## src/rtl/lbm_pkg.sv

```systemverilog
// Shared constants for the lattice-Boltzmann datapath: D2Q9 population count,
// default datapath width, and the level-count helper for the reduction tree.
package lbm_pkg;

  localparam int Q = 9;
  localparam int DEFAULT_DATA_WIDTH = 32;

  // Never returns 0, so a 2-input (or degenerate) tree still has one registered level.
  function automatic int clog2_min1(input int n);
    int r;
    r = 0;
    while ((1 << r) < n) r++;
    return (r < 1) ? 1 : r;
  endfunction

endpackage

```

## src/rtl/adder_tree_pipe_if.sv

```systemverilog
// Valid/ready bundle around the reduction tree: operand push side and sum pop side.
interface adder_tree_pipe_if
  import lbm_pkg::*;
#(
  parameter int DATA_WIDTH = DEFAULT_DATA_WIDTH,
  parameter int NUM_INPUTS = Q
);

  logic [NUM_INPUTS*DATA_WIDTH-1:0] Din;
  logic                             in_valid;
  logic                             in_ready;
  logic [DATA_WIDTH-1:0]            Dout;
  logic                             out_valid;
  logic                             out_ready;
  logic                             ovf;

  modport master (
    output Din, in_valid, out_ready,
    input  in_ready, Dout, out_valid, ovf
  );

  modport slave (
    input  Din, in_valid, out_ready,
    output in_ready, Dout, out_valid, ovf
  );

endinterface

```

## src/rtl/adder_tree_pipe_level.sv

```systemverilog
// One registered level of the reduction tree: pairwise signed adds, an odd
// trailing operand passes through sign-extended, all gated by the global advance.
module adder_tree_level
  import lbm_pkg::*;
#(
  parameter int IN_COUNT = 2,
  parameter int IN_WIDTH = 32,
  localparam int OUT_COUNT = (IN_COUNT + 1) / 2,
  localparam int OUT_WIDTH = IN_WIDTH + 1
) (
  input  logic                           clk,
  input  logic                           rst_n,
  input  logic                           adv,
  input  logic                           in_valid,
  input  logic [IN_COUNT*IN_WIDTH-1:0]   din,
  output logic                           out_valid,
  output logic [OUT_COUNT*OUT_WIDTH-1:0] dout
);

  logic [OUT_COUNT*OUT_WIDTH-1:0] sum_c;

  for (genvar i = 0; i < OUT_COUNT; i++) begin : g_lane
    logic [IN_WIDTH-1:0] a;
    assign a = din[2*i*IN_WIDTH +: IN_WIDTH];
    if (2*i + 1 < IN_COUNT) begin : g_add
      logic [IN_WIDTH-1:0] b;
      assign b = din[(2*i+1)*IN_WIDTH +: IN_WIDTH];
      assign sum_c[i*OUT_WIDTH +: OUT_WIDTH] = {a[IN_WIDTH-1], a} + {b[IN_WIDTH-1], b};
    end else begin : g_pass
      assign sum_c[i*OUT_WIDTH +: OUT_WIDTH] = {a[IN_WIDTH-1], a};
    end
  end

  always_ff @(posedge clk or negedge rst_n) begin
    if (!rst_n) begin
      out_valid <= 1'b0;
      dout      <= '0;
    end else if (adv) begin
      out_valid <= in_valid;
      dout      <= sum_c;
    end
  end

endmodule

```

## src/rtl/adder_tree_pipe.sv

```systemverilog
// Pipelined N-input signed reduction adder (one sum per clock, LEVELS cycles latency).
// Define ADDER_TREE_PIPE_SAT_EN to clamp Dout on overflow instead of wrapping.
module adder_tree_pipe
  import lbm_pkg::*;
#(
  parameter int DATA_WIDTH = DEFAULT_DATA_WIDTH,
  parameter int NUM_INPUTS = Q,
  localparam int LEVELS    = clog2_min1(NUM_INPUTS)
) (
  input logic              clk,
  input logic              rst_n,
  adder_tree_pipe_if.slave bus
);

  localparam int FW = DATA_WIDTH + LEVELS;

  logic          adv;
  logic          valid_f;
  logic [FW-1:0] sum_f;
  logic [LEVELS:0] top_bits;
  logic          ovf_raw;

  // Level k carries ceil(N/2^k) operands of DATA_WIDTH+k bits.
  for (genvar k = 0; k < LEVELS; k++) begin : g_lvl
    localparam int L_IN_COUNT  = (NUM_INPUTS + (1 << k) - 1) >> k;
    localparam int L_IN_W      = DATA_WIDTH + k;
    localparam int L_OUT_COUNT = (L_IN_COUNT + 1) / 2;
    localparam int L_OUT_W     = L_IN_W + 1;

    logic [L_IN_COUNT*L_IN_W-1:0]   din;
    logic                           vin;
    logic [L_OUT_COUNT*L_OUT_W-1:0] dout;
    logic                           vout;

    if (k == 0) begin : g_first
      assign din = bus.Din;
      assign vin = bus.in_valid && adv;
    end else begin : g_next
      assign din = g_lvl[k-1].dout;
      assign vin = g_lvl[k-1].vout;
    end

    adder_tree_level #(
      .IN_COUNT (L_IN_COUNT),
      .IN_WIDTH (L_IN_W)
    ) u_level (
      .clk       (clk),
      .rst_n     (rst_n),
      .adv       (adv),
      .in_valid  (vin),
      .din       (din),
      .out_valid (vout),
      .dout      (dout)
    );
  end

  assign sum_f   = g_lvl[LEVELS-1].dout;
  assign valid_f = g_lvl[LEVELS-1].vout;

  assign adv          = !valid_f || bus.out_ready;
  assign bus.in_ready = adv;

  // The exact sum fits DATA_WIDTH only if every bit above the target sign bit matches it.
  assign top_bits = sum_f[FW-1:DATA_WIDTH-1];
  assign ovf_raw  = !((&top_bits) || !(|top_bits));

  assign bus.out_valid = valid_f;
  assign bus.ovf       = valid_f && ovf_raw;

`ifdef ADDER_TREE_PIPE_SAT_EN
  assign bus.Dout = !ovf_raw     ? sum_f[DATA_WIDTH-1:0] :
                    sum_f[FW-1]  ? {1'b1, {(DATA_WIDTH-1){1'b0}}} :
                                   {1'b0, {(DATA_WIDTH-1){1'b1}}};
`else
  assign bus.Dout = sum_f[DATA_WIDTH-1:0];
`endif

endmodule

```

## src/flat_wrapper.sv

```systemverilog
// flat-port wrapper written by rule: the top's interface ports become plain ports
module adder_tree_pipe_flat import lbm_pkg::*;
#(
  parameter int DATA_WIDTH = DEFAULT_DATA_WIDTH,
  parameter int NUM_INPUTS = Q,
  localparam int LEVELS    = clog2_min1(NUM_INPUTS)
)
  (clk, rst_n, bus_Din, bus_in_valid, bus_out_ready, bus_in_ready, bus_Dout, bus_out_valid, bus_ovf);
  adder_tree_pipe_if #(.DATA_WIDTH(DATA_WIDTH), .NUM_INPUTS(NUM_INPUTS)) bus_i ();
  input logic clk;
  input logic rst_n;
  input wire logic [$bits(bus_i.Din)-1:0] bus_Din;
  input wire logic [$bits(bus_i.in_valid)-1:0] bus_in_valid;
  input wire logic [$bits(bus_i.out_ready)-1:0] bus_out_ready;
  output wire logic [$bits(bus_i.in_ready)-1:0] bus_in_ready;
  output wire logic [$bits(bus_i.Dout)-1:0] bus_Dout;
  output wire logic [$bits(bus_i.out_valid)-1:0] bus_out_valid;
  output wire logic [$bits(bus_i.ovf)-1:0] bus_ovf;
  assign bus_i.Din = bus_Din;
  assign bus_i.in_valid = bus_in_valid;
  assign bus_i.out_ready = bus_out_ready;
  assign bus_in_ready = bus_i.in_ready;
  assign bus_Dout = bus_i.Dout;
  assign bus_out_valid = bus_i.out_valid;
  assign bus_ovf = bus_i.ovf;
  adder_tree_pipe #(.DATA_WIDTH(DATA_WIDTH), .NUM_INPUTS(NUM_INPUTS)) u_core (.clk(clk), .rst_n(rst_n), .bus(bus_i));
endmodule
```

## config.mk

```make
export PLATFORM = ihp-sg13g2
export DESIGN_NAME = adder_tree_pipe_flat
export DESIGN_NICKNAME = d
export VERILOG_FILES = /design/src/rtl/lbm_pkg.sv /design/src/rtl/adder_tree_pipe_if.sv /design/src/rtl/adder_tree_pipe_level.sv /design/src/rtl/adder_tree_pipe.sv /design/src/flat_wrapper.sv
export SDC_FILE = /design/constraint.sdc
export NUM_CORES = 1
export LEC_CHECK = 0
export BUFFER_PORTS_ARGS = -buffer_cell sg13g2_buf_4
export CAP_MARGIN = 5
export CORE_UTILIZATION = 55
export DETAILED_ROUTE_END_ITERATION = 16
export HOLD_SLACK_MARGIN = 0.15
export PLACE_DENSITY_LB_ADDON = 0.1
export SLEW_MARGIN = 20
export SYNTH_ARGS = -nofsm -noshare
export SYNTH_HDL_FRONTEND = slang
export SYNTH_SLANG_ARGS = --single-unit
```

## constraint.sdc

```tcl
create_clock -name clk -period 3.05 [get_ports clk]
set_input_delay 0.305 -clock clk [delete_from_list [all_inputs] [get_ports clk]]
set_output_delay 0.305 -clock clk [all_outputs]
set_load 0.02 [all_outputs]
```

Word level (Yosys, flattened, before mapping)
Cells that the tools add are included.
- flip-flop bits (word level): 371
- logic and storage cells: 25
- add/subtract/negate cells: 8
- reduce and logical (&&, ||, !) cells: 9
- operators with widths (kind ; count):
    adder 32 x 32 -> 33 bit ; 4
    adder 33 x 33 -> 34 bit ; 2
    adder 35 x 32 -> 36 bit ; 1
    adder 34 x 34 -> 35 bit ; 1
    AND reduction 5 bit ; 1
    OR reduction 5 bit ; 1
    logical NOT 1 bit ; 3
    logical AND 1 bit ; 2
    logical OR 1 bit ; 2

Logic depth before layout (Yosys ltp)
Gate-level depths: netlist (run 1).
- depth in word-level cells: 5
- mapped depth: 22

Modules after synthesis
A second synthesis (run 1) with hierarchy kept.
- cells, all modules: 3403
- area, all modules: 50625.4 sq um
- by module, submodules not included (module ; times used ; cells each ; area an instance (sq um)):
    adder_tree_level at u_core.g_lvl[0].u_level ; 1 ; 1603 ; 23312.2
    adder_tree_level at u_core.g_lvl[1].u_level ; 1 ; 888 ; 13277.3
    adder_tree_level at u_core.g_lvl[2].u_level ; 1 ; 475 ; 7950.6
    adder_tree_level at u_core.g_lvl[3].u_level ; 1 ; 430 ; 6005.4
    adder_tree_pipe ; 1 ; 7 ; 79.8

Least setup slack after synthesis (run 1)
No wires, ideal clock.
- path kind: input port to flip-flop
- start: input bus_Din[0]
- end: register u_core.g_lvl[0].u_level.dout[30]
- data arrival time: 2.523 ns
- required time: 2.932 ns
- setup slack: 0.409 ns
- stages on the path: 22
- cells stage by stage: buf_2 -> a21oi_1 -> o21ai_1 -> buf_2 -> a221oi_1 -> o21ai_1 -> a221oi_1 -> or4_1 -> buf_2 -> a22oi_1 -> buf_2 -> o21ai_1 -> and3_1 -> buf_1 -> a221oi_1 -> nor4_2 -> a21oi_2 -> a21oi_1 -> nor2_1 -> o21ai_1 -> xnor2_1 -> mux2_1
- word-level cells in the longest chain between the ends: 1
- RTL lines (element ; line ; RTL):
    from (decl) ; flat_wrapper.sv:12 ; input wire logic [$bits(bus_i.Din)-1:0] bus_Din;
    adder 32 x 32 -> 33 bit ; adder_tree_pipe_level.sv:28 ; assign sum_c[i*OUT_WIDTH +: OUT_WIDTH] = {a[IN_WIDTH-1], a} + {b[IN_WIDTH-1], b};
    to (signal assigned) ; adder_tree_pipe_level.sv:40 ; dout <= sum_c;
    to (decl) ; adder_tree_pipe_level.sv:17 ; output logic [OUT_COUNT*OUT_WIDTH-1:0] dout
No other way between the ends.
A chain may end at the register's enable or synchronous reset.

Final worst setup path (run 1)
- start: register u_core.g_lvl[2].u_level.dout[35]
- end: register u_core.g_lvl[3].u_level.dout[26]
- word-level cells in the longest chain between the ends: 1
- RTL lines (element ; line):
    from (decl) ; adder_tree_pipe_level.sv:17
    from (signal assigned) ; adder_tree_pipe_level.sv:40
    adder 35 x 32 -> 36 bit ; adder_tree_pipe_level.sv:28
    to (signal assigned) ; adder_tree_pipe_level.sv:40
    to (decl) ; adder_tree_pipe_level.sv:17
No other way between the ends.

==> results_tabular.tex, run 1 <==
\begin{tabular}{lr}
\hline
Metric & Value \\
\hline
\multicolumn{2}{l}{\textbf{Worst setup path}} \\
\quad CP peak stage delay & 0.27 ns \\
\quad Cell-by-cell listing of the critical path & a21o\_1 > a221oi\_1 > o21ai\_1 > nand2\_1 > o21ai\_1 > a221oi\_1 > nor3\_1 > nor4\_1 > a21oi\_1 > or2\_1 > a21oi\_1 > buf\_1 > a221oi\_1 > nor3\_2 > nand2\_1 > a21oi\_1 > xor2\_1 > a21oi\_1 \\
\quad Slowest cell on the critical path & sg13g2\_a221oi\_1 \\
\quad Critical path data arrival time & 2.98 ns \\
\quad Crit path buf inv count & 1 \\
\quad Type of origin of the critical path & flip-flop \\
\quad Kind of cell adding the most delay to the critical path & compound AO/OA/AOI/OAI gates \\
\quad Class of the most critical setup path & flip-flop to flip-flop \\
\quad Maximum fanout count along the critical path & 5 \\
\quad Critical Path Most Common Cell & sg13g2\_a21oi\_1 \\
\quad Critical path data required time & 3.20 ns \\
\quad Critical path capture point type & flip-flop \\
\multicolumn{2}{l}{\textbf{Timing}} \\
\quad Worst-case clock skew & slightly above 0.009 ns \\
\quad Least-Margin Pin Slew & 0.401 ns \\
\quad Final worst path period share & 0.929 \\
\quad Shortest period the worst path allows & 2.83 ns \\
\quad Final-report setup violation count & 0 \\
\quad Headroom to the max-slew limit & 0.840 \\
\quad Number of max-fanout violations in the final report & 0 \\
\quad Top achievable clock speed & 0.353 GHz \\
\quad Final max-slew violation count & 0 \\
\quad RSZ-0062 raised after global routing & true \\
\quad Final hold violation count & 0 \\
\multicolumn{2}{l}{\textbf{Route}} \\
\quad First DRT Iteration DRCs & 1069 \\
\quad Mean routed wirelength per cell & $\sim$25 um \\
\quad DRC violations left & 0 \\
\quad Via count & 22100 \\
\quad Vias per inst & approximately 6.2 \\
\quad Number of detailed-route iterations in the first pass & 4 \\
\quad Routed wire length & 89700 um \\
\quad DRT antenna net count & 0 \\
\multicolumn{2}{l}{\textbf{Pwr}} \\
\quad Clock power share & 0.166 \\
\quad Power Dens Cells & 471 nW/um\^{}2 \\
\quad Overall power consumption & about 25 mW \\
\quad Fraction of power consumed by sequential logic & 0.450 \\
\quad Max rail drop VDD & 9.08 mV \\
\quad Power spent charging and discharging nets & 8.16 mW \\
\quad Internal cell power & 17.2 mW \\
\quad Part of the total power dissipated in combinational logic & 0.384 \\
\quad Net switching share of the total power & 0.322 \\
\quad Standby leakage power & 2480 nW \\
\multicolumn{2}{l}{\textbf{Placed design}} \\
\quad \# port buffers & 326 \\
\quad Weighted congestion reported at the end of routability-driven placement & about 0.57 \\
\quad Detailed placer's ending HPWL & 73700 um \\
\quad Area of placed instances & roughly 50000 um\^{}2 \\
\quad Cell count after placement & 3468 \\
\multicolumn{2}{l}{\textbf{Final layout}} \\
\quad Final design utilization & 0.615 \\
\quad Final non-filler cell total & between 3000 and 4000 \\
\quad Area growth from synthesis to layout & 10.9\% \\
\quad Count of nets after finishing & between 3000 and 4000 \\
\quad Fraction of final layout cells sized beyond drive strength 1 & 0.116 \\
\quad Antenna Diode Count & 0 \\
\quad Fill cell count & $\sim$4500 \\
\quad Post-route standard cell area excluding fillers & 53800 um\^{}2 \\
\multicolumn{2}{l}{\textbf{Floorplanning}} \\
\quad Initial cell density of the core & 0.555 \\
\quad Num tapcells & 0 \\
\quad Overall die area & 110000 um\^{}2 \\
\quad Core Footprint & 87500 um\^{}2 \\
\quad Ports & between 300 and 400 \\
\quad Vert. Die Dim & 332 um \\
\quad Num rows & 78 \\
\quad Die W & between 300 and 400 um \\
\multicolumn{2}{l}{\textbf{Synth}} \\
\quad Cells after Synth & 3436 \\
\quad Yosys synthesis warning count & 1 \\
\quad Sequential fraction of the synthesis area & 0.375 \\
\quad Net count after synthesis & 3728 \\
\quad Post-synthesis cell type count & 34 \\
\quad Post-Syn Area & 48500 um\^{}2 \\
\quad Count of state elements after synthesis & 371 \\
\quad Post-Synthesis Mean Instance Area & between 10 and 15 um\^{}2 \\
\quad Top flip-flop cell by instance count after synthesis & sg13g2\_dfrbpq\_1 \\
\multicolumn{2}{l}{\textbf{Global routing}} \\
\quad Pin count of the biggest net entering global routing & 9 \\
\quad Overall overflow remaining after global route & 0 \\
\quad Vias in the first global route & around 23000 \\
\quad First-pass GRT wire length & 142000 um \\
\quad Total GRT Usage & 0.104 \\
\quad Number of antenna violations at the first check in global routing & 0 \\
\multicolumn{2}{l}{\textbf{Job}} \\
\quad Max-cap violation count & 0 \\
\multicolumn{2}{l}{\textbf{Clock network}} \\
\quad Clock sink total & roughly 370 \\
\quad Clock input transition at the sequential cells of the worst setup and hold paths & 0.02 ns \\
\quad Clock tree from TritonCTS & done \\
\quad Number of buffers created by CTS & 56 \\
\quad Cell at the root of the clock tree & sg13g2\_buf\_16 \\
\quad Clock latency on the worst-skew pair & roughly 0.28 ns \\
\quad CTS H-tree lvls & 3 \\
\quad Maximum number of buffers from clock root to sink & 3 \\
\multicolumn{2}{l}{\textbf{Outcome}} \\
\quad Status & completed \\
\multicolumn{2}{l}{\textbf{Min path}} \\
\quad HP Class & primary input to flip-flop \\
\hline
\end{tabular}
## worst min-delay path, stage by stage
cell and delay [ns]:
sg13g2_buf_4 0.06, sg13g2_nand2_1 0.03, sg13g2_a22oi_1 0.04
## synth_stat cells (65+ instances only)
master / count / area share
sg13g2_xnor2_1: 383 / 0.11
sg13g2_a21o_1: 85 / 0.022
sg13g2_nand2_1: 302 / 0.045
sg13g2_nor2_1: 356 / 0.053
sg13g2_o21ai_1: 327 / 0.061
sg13g2_mux2_1: 112 / 0.042
sg13g2_nand3_1: 65 / 0.012
sg13g2_inv_1: 126 / 0.014
sg13g2_a21oi_1: 289 / 0.054
sg13g2_dfrbpq_1: 371 / 0.37
sg13g2_buf_1: 433 / 0.065
sg13g2_xor2_1: 126 / 0.038
## cell type report
class	count	area, um^2	area share
Multi-Input combinational cell	2466	26100	0.485
Timing Repair Buffer	519	6180	0.115
Inverter	126	686	0.0128
Sequential cell	371	18200	0.338
Clock buffer	58	2630	0.0489
## cell families (layout without fill, tap and decap cells)
family	after synthesis	in the layout	share of synthesized area
AOI/OAI and AO/OA	789	789	0.161
muxes	112	112	0.0419
xor gates and xnor gates	509	509	0.152
and+or+nand+nor	1056	1056	0.182
DFF	371	371	0.375
buffers and inverters	599	703	0.0876
## power groups by stage
stage | registers (mW) | clock network, mW | logic, mW
floorplan | 10.2 | 0 | 8.62
global placement | 11.4 | 0 | 9.31
detailed placement | 11.5 | 0 | 9.60
CTS | 11.4 | 4.24 | 9.67
global route | 11.7 | 4.40 | 10.9
finish | 11.4 | 4.20 | 9.73
## per-stage QoR
| step | hold slack [ns] | setup TNS, ns | worst slack [ns] |
|---|---|---|---|
| global route | 0.158 | -0.0615 | -0.0615 |
| floorplan | 0.260 | 0 | 0.409 |
| global placement | 0.272 | 0 | 0.0601 |
| detailed placement | 0.276 | -0.0421 | -0.0421 |
| CTS | 0.153 | 0 | 0.202 |
| finish | 0.204 | 0 | 0.218 |
## cells in the final DEF (no fill, tap or decap), types with 58 or more instances in the layout
| cell | synthesis | final |
|---|---|---|
| sg13g2_xnor2_1 | 383 | 383 |
| sg13g2_dfrbpq_1 | 371 | 371 |
| sg13g2_nor2_1 | 356 | 356 |
| sg13g2_buf_4 | 5 | 330 |
| sg13g2_o21ai_1 | 327 | 327 |
| sg13g2_nand2_1 | 302 | 302 |
| sg13g2_a21oi_1 | 289 | 289 |
| sg13g2_buf_1 | 433 | 185 |
| sg13g2_inv_1 | 126 | 126 |
| sg13g2_xor2_1 | 126 | 126 |
| sg13g2_mux2_1 | 112 | 112 |
| sg13g2_a21o_1 | 85 | 85 |
| sg13g2_nand3_1 | 65 | 65 |
| sg13g2_buf_16 | 0 | 58 |
## path summary, 6_finish.rpt
check	startpoint	to	slack, ns	cells past startpoint
max	u_core.g_lvl[2].u_level.dout[35]	u_core.g_lvl[3].u_level.dout[26]	0.22	18
min	bus_Din[95]	u_core.g_lvl[0].u_level.dout[65]	0.20	3
max reg2reg	u_core.g_lvl[2].u_level.dout[35]	u_core.g_lvl[3].u_level.dout[26]	0.22	18
min reg2reg	u_core.g_lvl[1].u_level.dout[92]	u_core.g_lvl[2].u_level.dout[59]	0.28	2
max in group asynchronous	rst_n	u_core.g_lvl[0].u_level.dout[145]	1.77	5
min in group asynchronous	rst_n	u_core.g_lvl[0].u_level.dout[74]	0.28	1
## timing repair
item	in CTS	in global routing
endpoints found under the setup margin	0	10
hold buffers	1	0
setup buffers	0	13
endpoints found under the hold margin	1	0
gates resized for setup	0	3
## layer usage
metal / global-route usage / vias to the layer above / wire, um
Metal5: 0 / - / 6
Metal4: 0.000268 / 2 / 1670
Metal1: - / 11700 / -
Metal2: 0.248 / 9997 / 46400
Metal3: 0.173 / 351 / 41600
## state kept, by name, indices dropped and copies added, names as in the netlist
signal,count
u_core.g_lvl.u_level.dout,367
u_core.g_lvl.u_level.out_valid,4
Power figures use the tool's default switching activity.
==> run 2: changes to the inputs <==
Settings changed: MAX_ROUTING_LAYER from default to Metal4, RECOVER_POWER from default to 50.
==> results_tabular.tex, run 2 (same netlist as run 1, synthesis figures left out) <==
\begin{tabular}{lr}
\hline
Metric & Value \\
\hline
\multicolumn{2}{l}{\textbf{Floorplanning}} \\
\quad Num rows & 78 \\
\quad Ports & 327 \\
\quad Overall die area & about 110000 um\^{}2 \\
\quad Initial cell density of the core & 0.555 \\
\quad Vert. Die Dim & 332 um \\
\quad Die W & 332 um \\
\quad Core Footprint & 87500 um\^{}2 \\
\quad Num tapcells & 0 \\
\multicolumn{2}{l}{\textbf{Final layout}} \\
\quad Leading cell type in the layout, fill and taps excluded & sg13g2\_xnor2\_1 \\
\quad Antenna Diode Count & 0 \\
\quad Reg with most FFs & u\_core.g\_lvl.u\_level.dout \\
\quad Fraction of final layout cells sized beyond drive strength 1 & 0.106 \\
\quad Count of nets after finishing & roughly 3800 \\
\quad Commonest non-fill, non-tap cells in the layout & 383 x sg13g2\_xnor2\_1, 371 x sg13g2\_dfrbpq\_1, 356 x sg13g2\_nor2\_1 \\
\quad Number of flip-flops in the largest register & 367 \\
\quad Largest registers & u\_core.g\_lvl.u\_level.dout: 367 flops, u\_core.g\_lvl.u\_level.out\_valid: 4 flops \\
\quad Area growth from synthesis to layout & 10.3\% \\
\quad Final non-filler cell total & 3540 \\
\multicolumn{2}{l}{\textbf{Worst setup path}} \\
\quad CP peak stage delay & 0.26 ns \\
\quad Critical Path Most Common Cell & sg13g2\_a21oi\_1 \\
\quad Class of the most critical setup path & flip-flop to flip-flop \\
\quad Critical path data required time & between 3 and 4 ns \\
\quad Cell-by-cell listing of the critical path & a21o\_1 > a221oi\_1 > o21ai\_1 > nand2\_1 > o21ai\_1 > a221oi\_1 > nor3\_1 > nor4\_1 > a21oi\_1 > or2\_1 > a21oi\_1 > buf\_1 > a221oi\_1 > nor3\_2 > nand2\_1 > a21oi\_1 > xor2\_1 > a21oi\_1 \\
\quad Type of origin of the critical path & flip-flop \\
\quad Maximum fanout count along the critical path & 5 \\
\quad Critical path capture point type & flip-flop \\
\quad Critical path data arrival time & 2.97 ns \\
\quad Slowest cell on the critical path & sg13g2\_a221oi\_1 \\
\multicolumn{2}{l}{\textbf{Global routing}} \\
\quad Vias in the first global route & between 20000 and 25000 \\
\quad First-pass GRT wire length & 143000 um \\
\quad Number of antenna violations at the first check in global routing & 0 \\
\quad Pin count of the biggest net entering global routing & 9 \\
\quad Total GRT Usage & 0.143 \\
\quad Overall overflow remaining after global route & 0 \\
\multicolumn{2}{l}{\textbf{Timing}} \\
\quad Shortest period the worst path allows & 2.82 ns \\
\quad Number of max-fanout violations in the final report & 0 \\
\quad Worst hold slack across all endpoints & 0.205 ns \\
\quad Final max-slew violation count & 0 \\
\quad Sum of negative setup slack & 0 ns \\
\quad Headroom to the max-slew limit & 0.837 \\
\quad RSZ-0062 raised after global routing & true \\
\quad Final worst path period share & 0.926 \\
\quad Final-report setup violation count & 0 \\
\quad Least-Margin Pin Slew & roughly 0.41 ns \\
\quad Final hold violation count & 0 \\
\quad Top achievable clock speed & 0.354 GHz \\
\quad Worst-case clock skew & just over 0.009 ns \\
\quad Worst setup margin & 0.226 ns \\
\multicolumn{2}{l}{\textbf{Route}} \\
\quad Via count & 22100 \\
\quad Routed wire length & 89500 um \\
\quad Metal4 WL post-DR & 1900 um \\
\quad Mean routed wirelength per cell & $\sim$25 um \\
\quad Number of detailed-route iterations in the first pass & 5 \\
\quad Total Metal3 wirelength after detailed routing & 41500 um \\
\quad DRT antenna net count & 0 \\
\quad Vias per inst & 6.25 \\
\quad DRC violations left & 0 \\
\quad Metal2 Wirelength & 46100 um \\
\quad First DRT Iteration DRCs & 1093 \\
\multicolumn{2}{l}{\textbf{Clock network}} \\
\quad Clock tree from TritonCTS & done \\
\quad Clock input transition at the sequential cells of the worst setup and hold paths & 0.02 ns \\
\quad Clock sink total & about 370 \\
\quad Maximum number of buffers from clock root to sink & 3 \\
\quad Cell at the root of the clock tree & sg13g2\_buf\_16 \\
\quad Clock latency on the worst-skew pair & 0.28 ns \\
\quad Number of buffers created by CTS & 56 \\
\quad CTS H-tree lvls & 3 \\
\multicolumn{2}{l}{\textbf{Placed design}} \\
\quad Cell count after placement & 3468 \\
\quad Post-Place Worst Slack & -0.0421 ns \\
\quad \# port buffers & 326 \\
\quad Detailed placer's ending HPWL & about 74000 um \\
\quad Weighted congestion reported at the end of routability-driven placement & just over 0.7 \\
\multicolumn{2}{l}{\textbf{Min path}} \\
\quad HP Class & primary input to flip-flop \\
\multicolumn{2}{l}{\textbf{Outcome}} \\
\quad Status & completed \\
\multicolumn{2}{l}{\textbf{Pwr}} \\
\quad Max rail drop VDD & $\sim$9.1 mV \\
\quad Overall power consumption & 25.2 mW \\
\quad Power Dens Cells & 470 nW/um\^{}2 \\
\quad Standby leakage power & roughly 2500 nW \\
\multicolumn{2}{l}{\textbf{Job}} \\
\quad Max-cap violation count & 0 \\
\hline
\end{tabular}
-- run 2: timing repair --
action / in CTS / in global routing
endpoints found under the setup margin: 0 / 11
resized for setup: 0 / 3
hold buffers: 1 / 0
hold endpoints to repair: 1 / 0
setup buffers: 0 / 13
-- run 2: area by class of cell --
type | instances | area (um^2)
Fill cell | 4523 | 34000
Sequential cell | 371 | 18200
Timing Repair Buffer | 519 | 5910
Multi-Input combinational cell | 2466 | 26100
Inverter | 126 | 686
Clock buffer | 58 | 2630
-- run 2: worst paths after layout --
| path | start | endpoint | slack [ns] | depth (start not counted) |
|---|---|---|---|---|
| worst max-delay path | u_core.g_lvl[2].u_level.dout[35] | u_core.g_lvl[3].u_level.dout[26] | 0.23 | 18 |
| worst min-delay path | bus_Din[95] | u_core.g_lvl[0].u_level.dout[65] | 0.20 | 3 |
| worst max register to register | u_core.g_lvl[2].u_level.dout[35] | u_core.g_lvl[3].u_level.dout[26] | 0.23 | 18 |
| worst min register to register | u_core.g_lvl[1].u_level.dout[92] | u_core.g_lvl[2].u_level.dout[59] | 0.28 | 2 |
| max in group asynchronous | rst_n | u_core.g_lvl[0].u_level.dout[154] | 1.56 | 5 |
| min in group asynchronous | rst_n | u_core.g_lvl[0].u_level.dout[74] | 0.47 | 1 |
-- run 2: power by group --
part	switching [mW]	internal, mW
clock network	1.42	2.76
logic	5.07	4.52
registers	1.64	9.74
-- run 2: worst max-delay path, delay by kind of cell (launching register included) --
kind | cells | cell delay [ns]
XOR/XNOR | 1 | 0.12
flip-flops | 1 | 0.22
buffers and inverters | 1 | 0.13
AO/OA/AOI/OAI | 10 | 1.34
AND/OR/NAND/NOR | 6 | 0.89
-- run 2: layer usage --
| layer | GRT usage | part of all wire |
|---|---|---|
| Metal5 | - | 0 |
| Metal4 | 0.000268 | 0.021 |
| Metal3 | 0.173 | 0.46 |
| Metal2 | 0.248 | 0.52 |
-- run 2: metrics by stage --
step                cell area (um^2)  utilization
CTS                            53600        0.613
global route                   53500        0.612
finish                         53500        0.612
floorplan                      48500            -
detailed placement             51000        0.583
global placement               51000        0.583
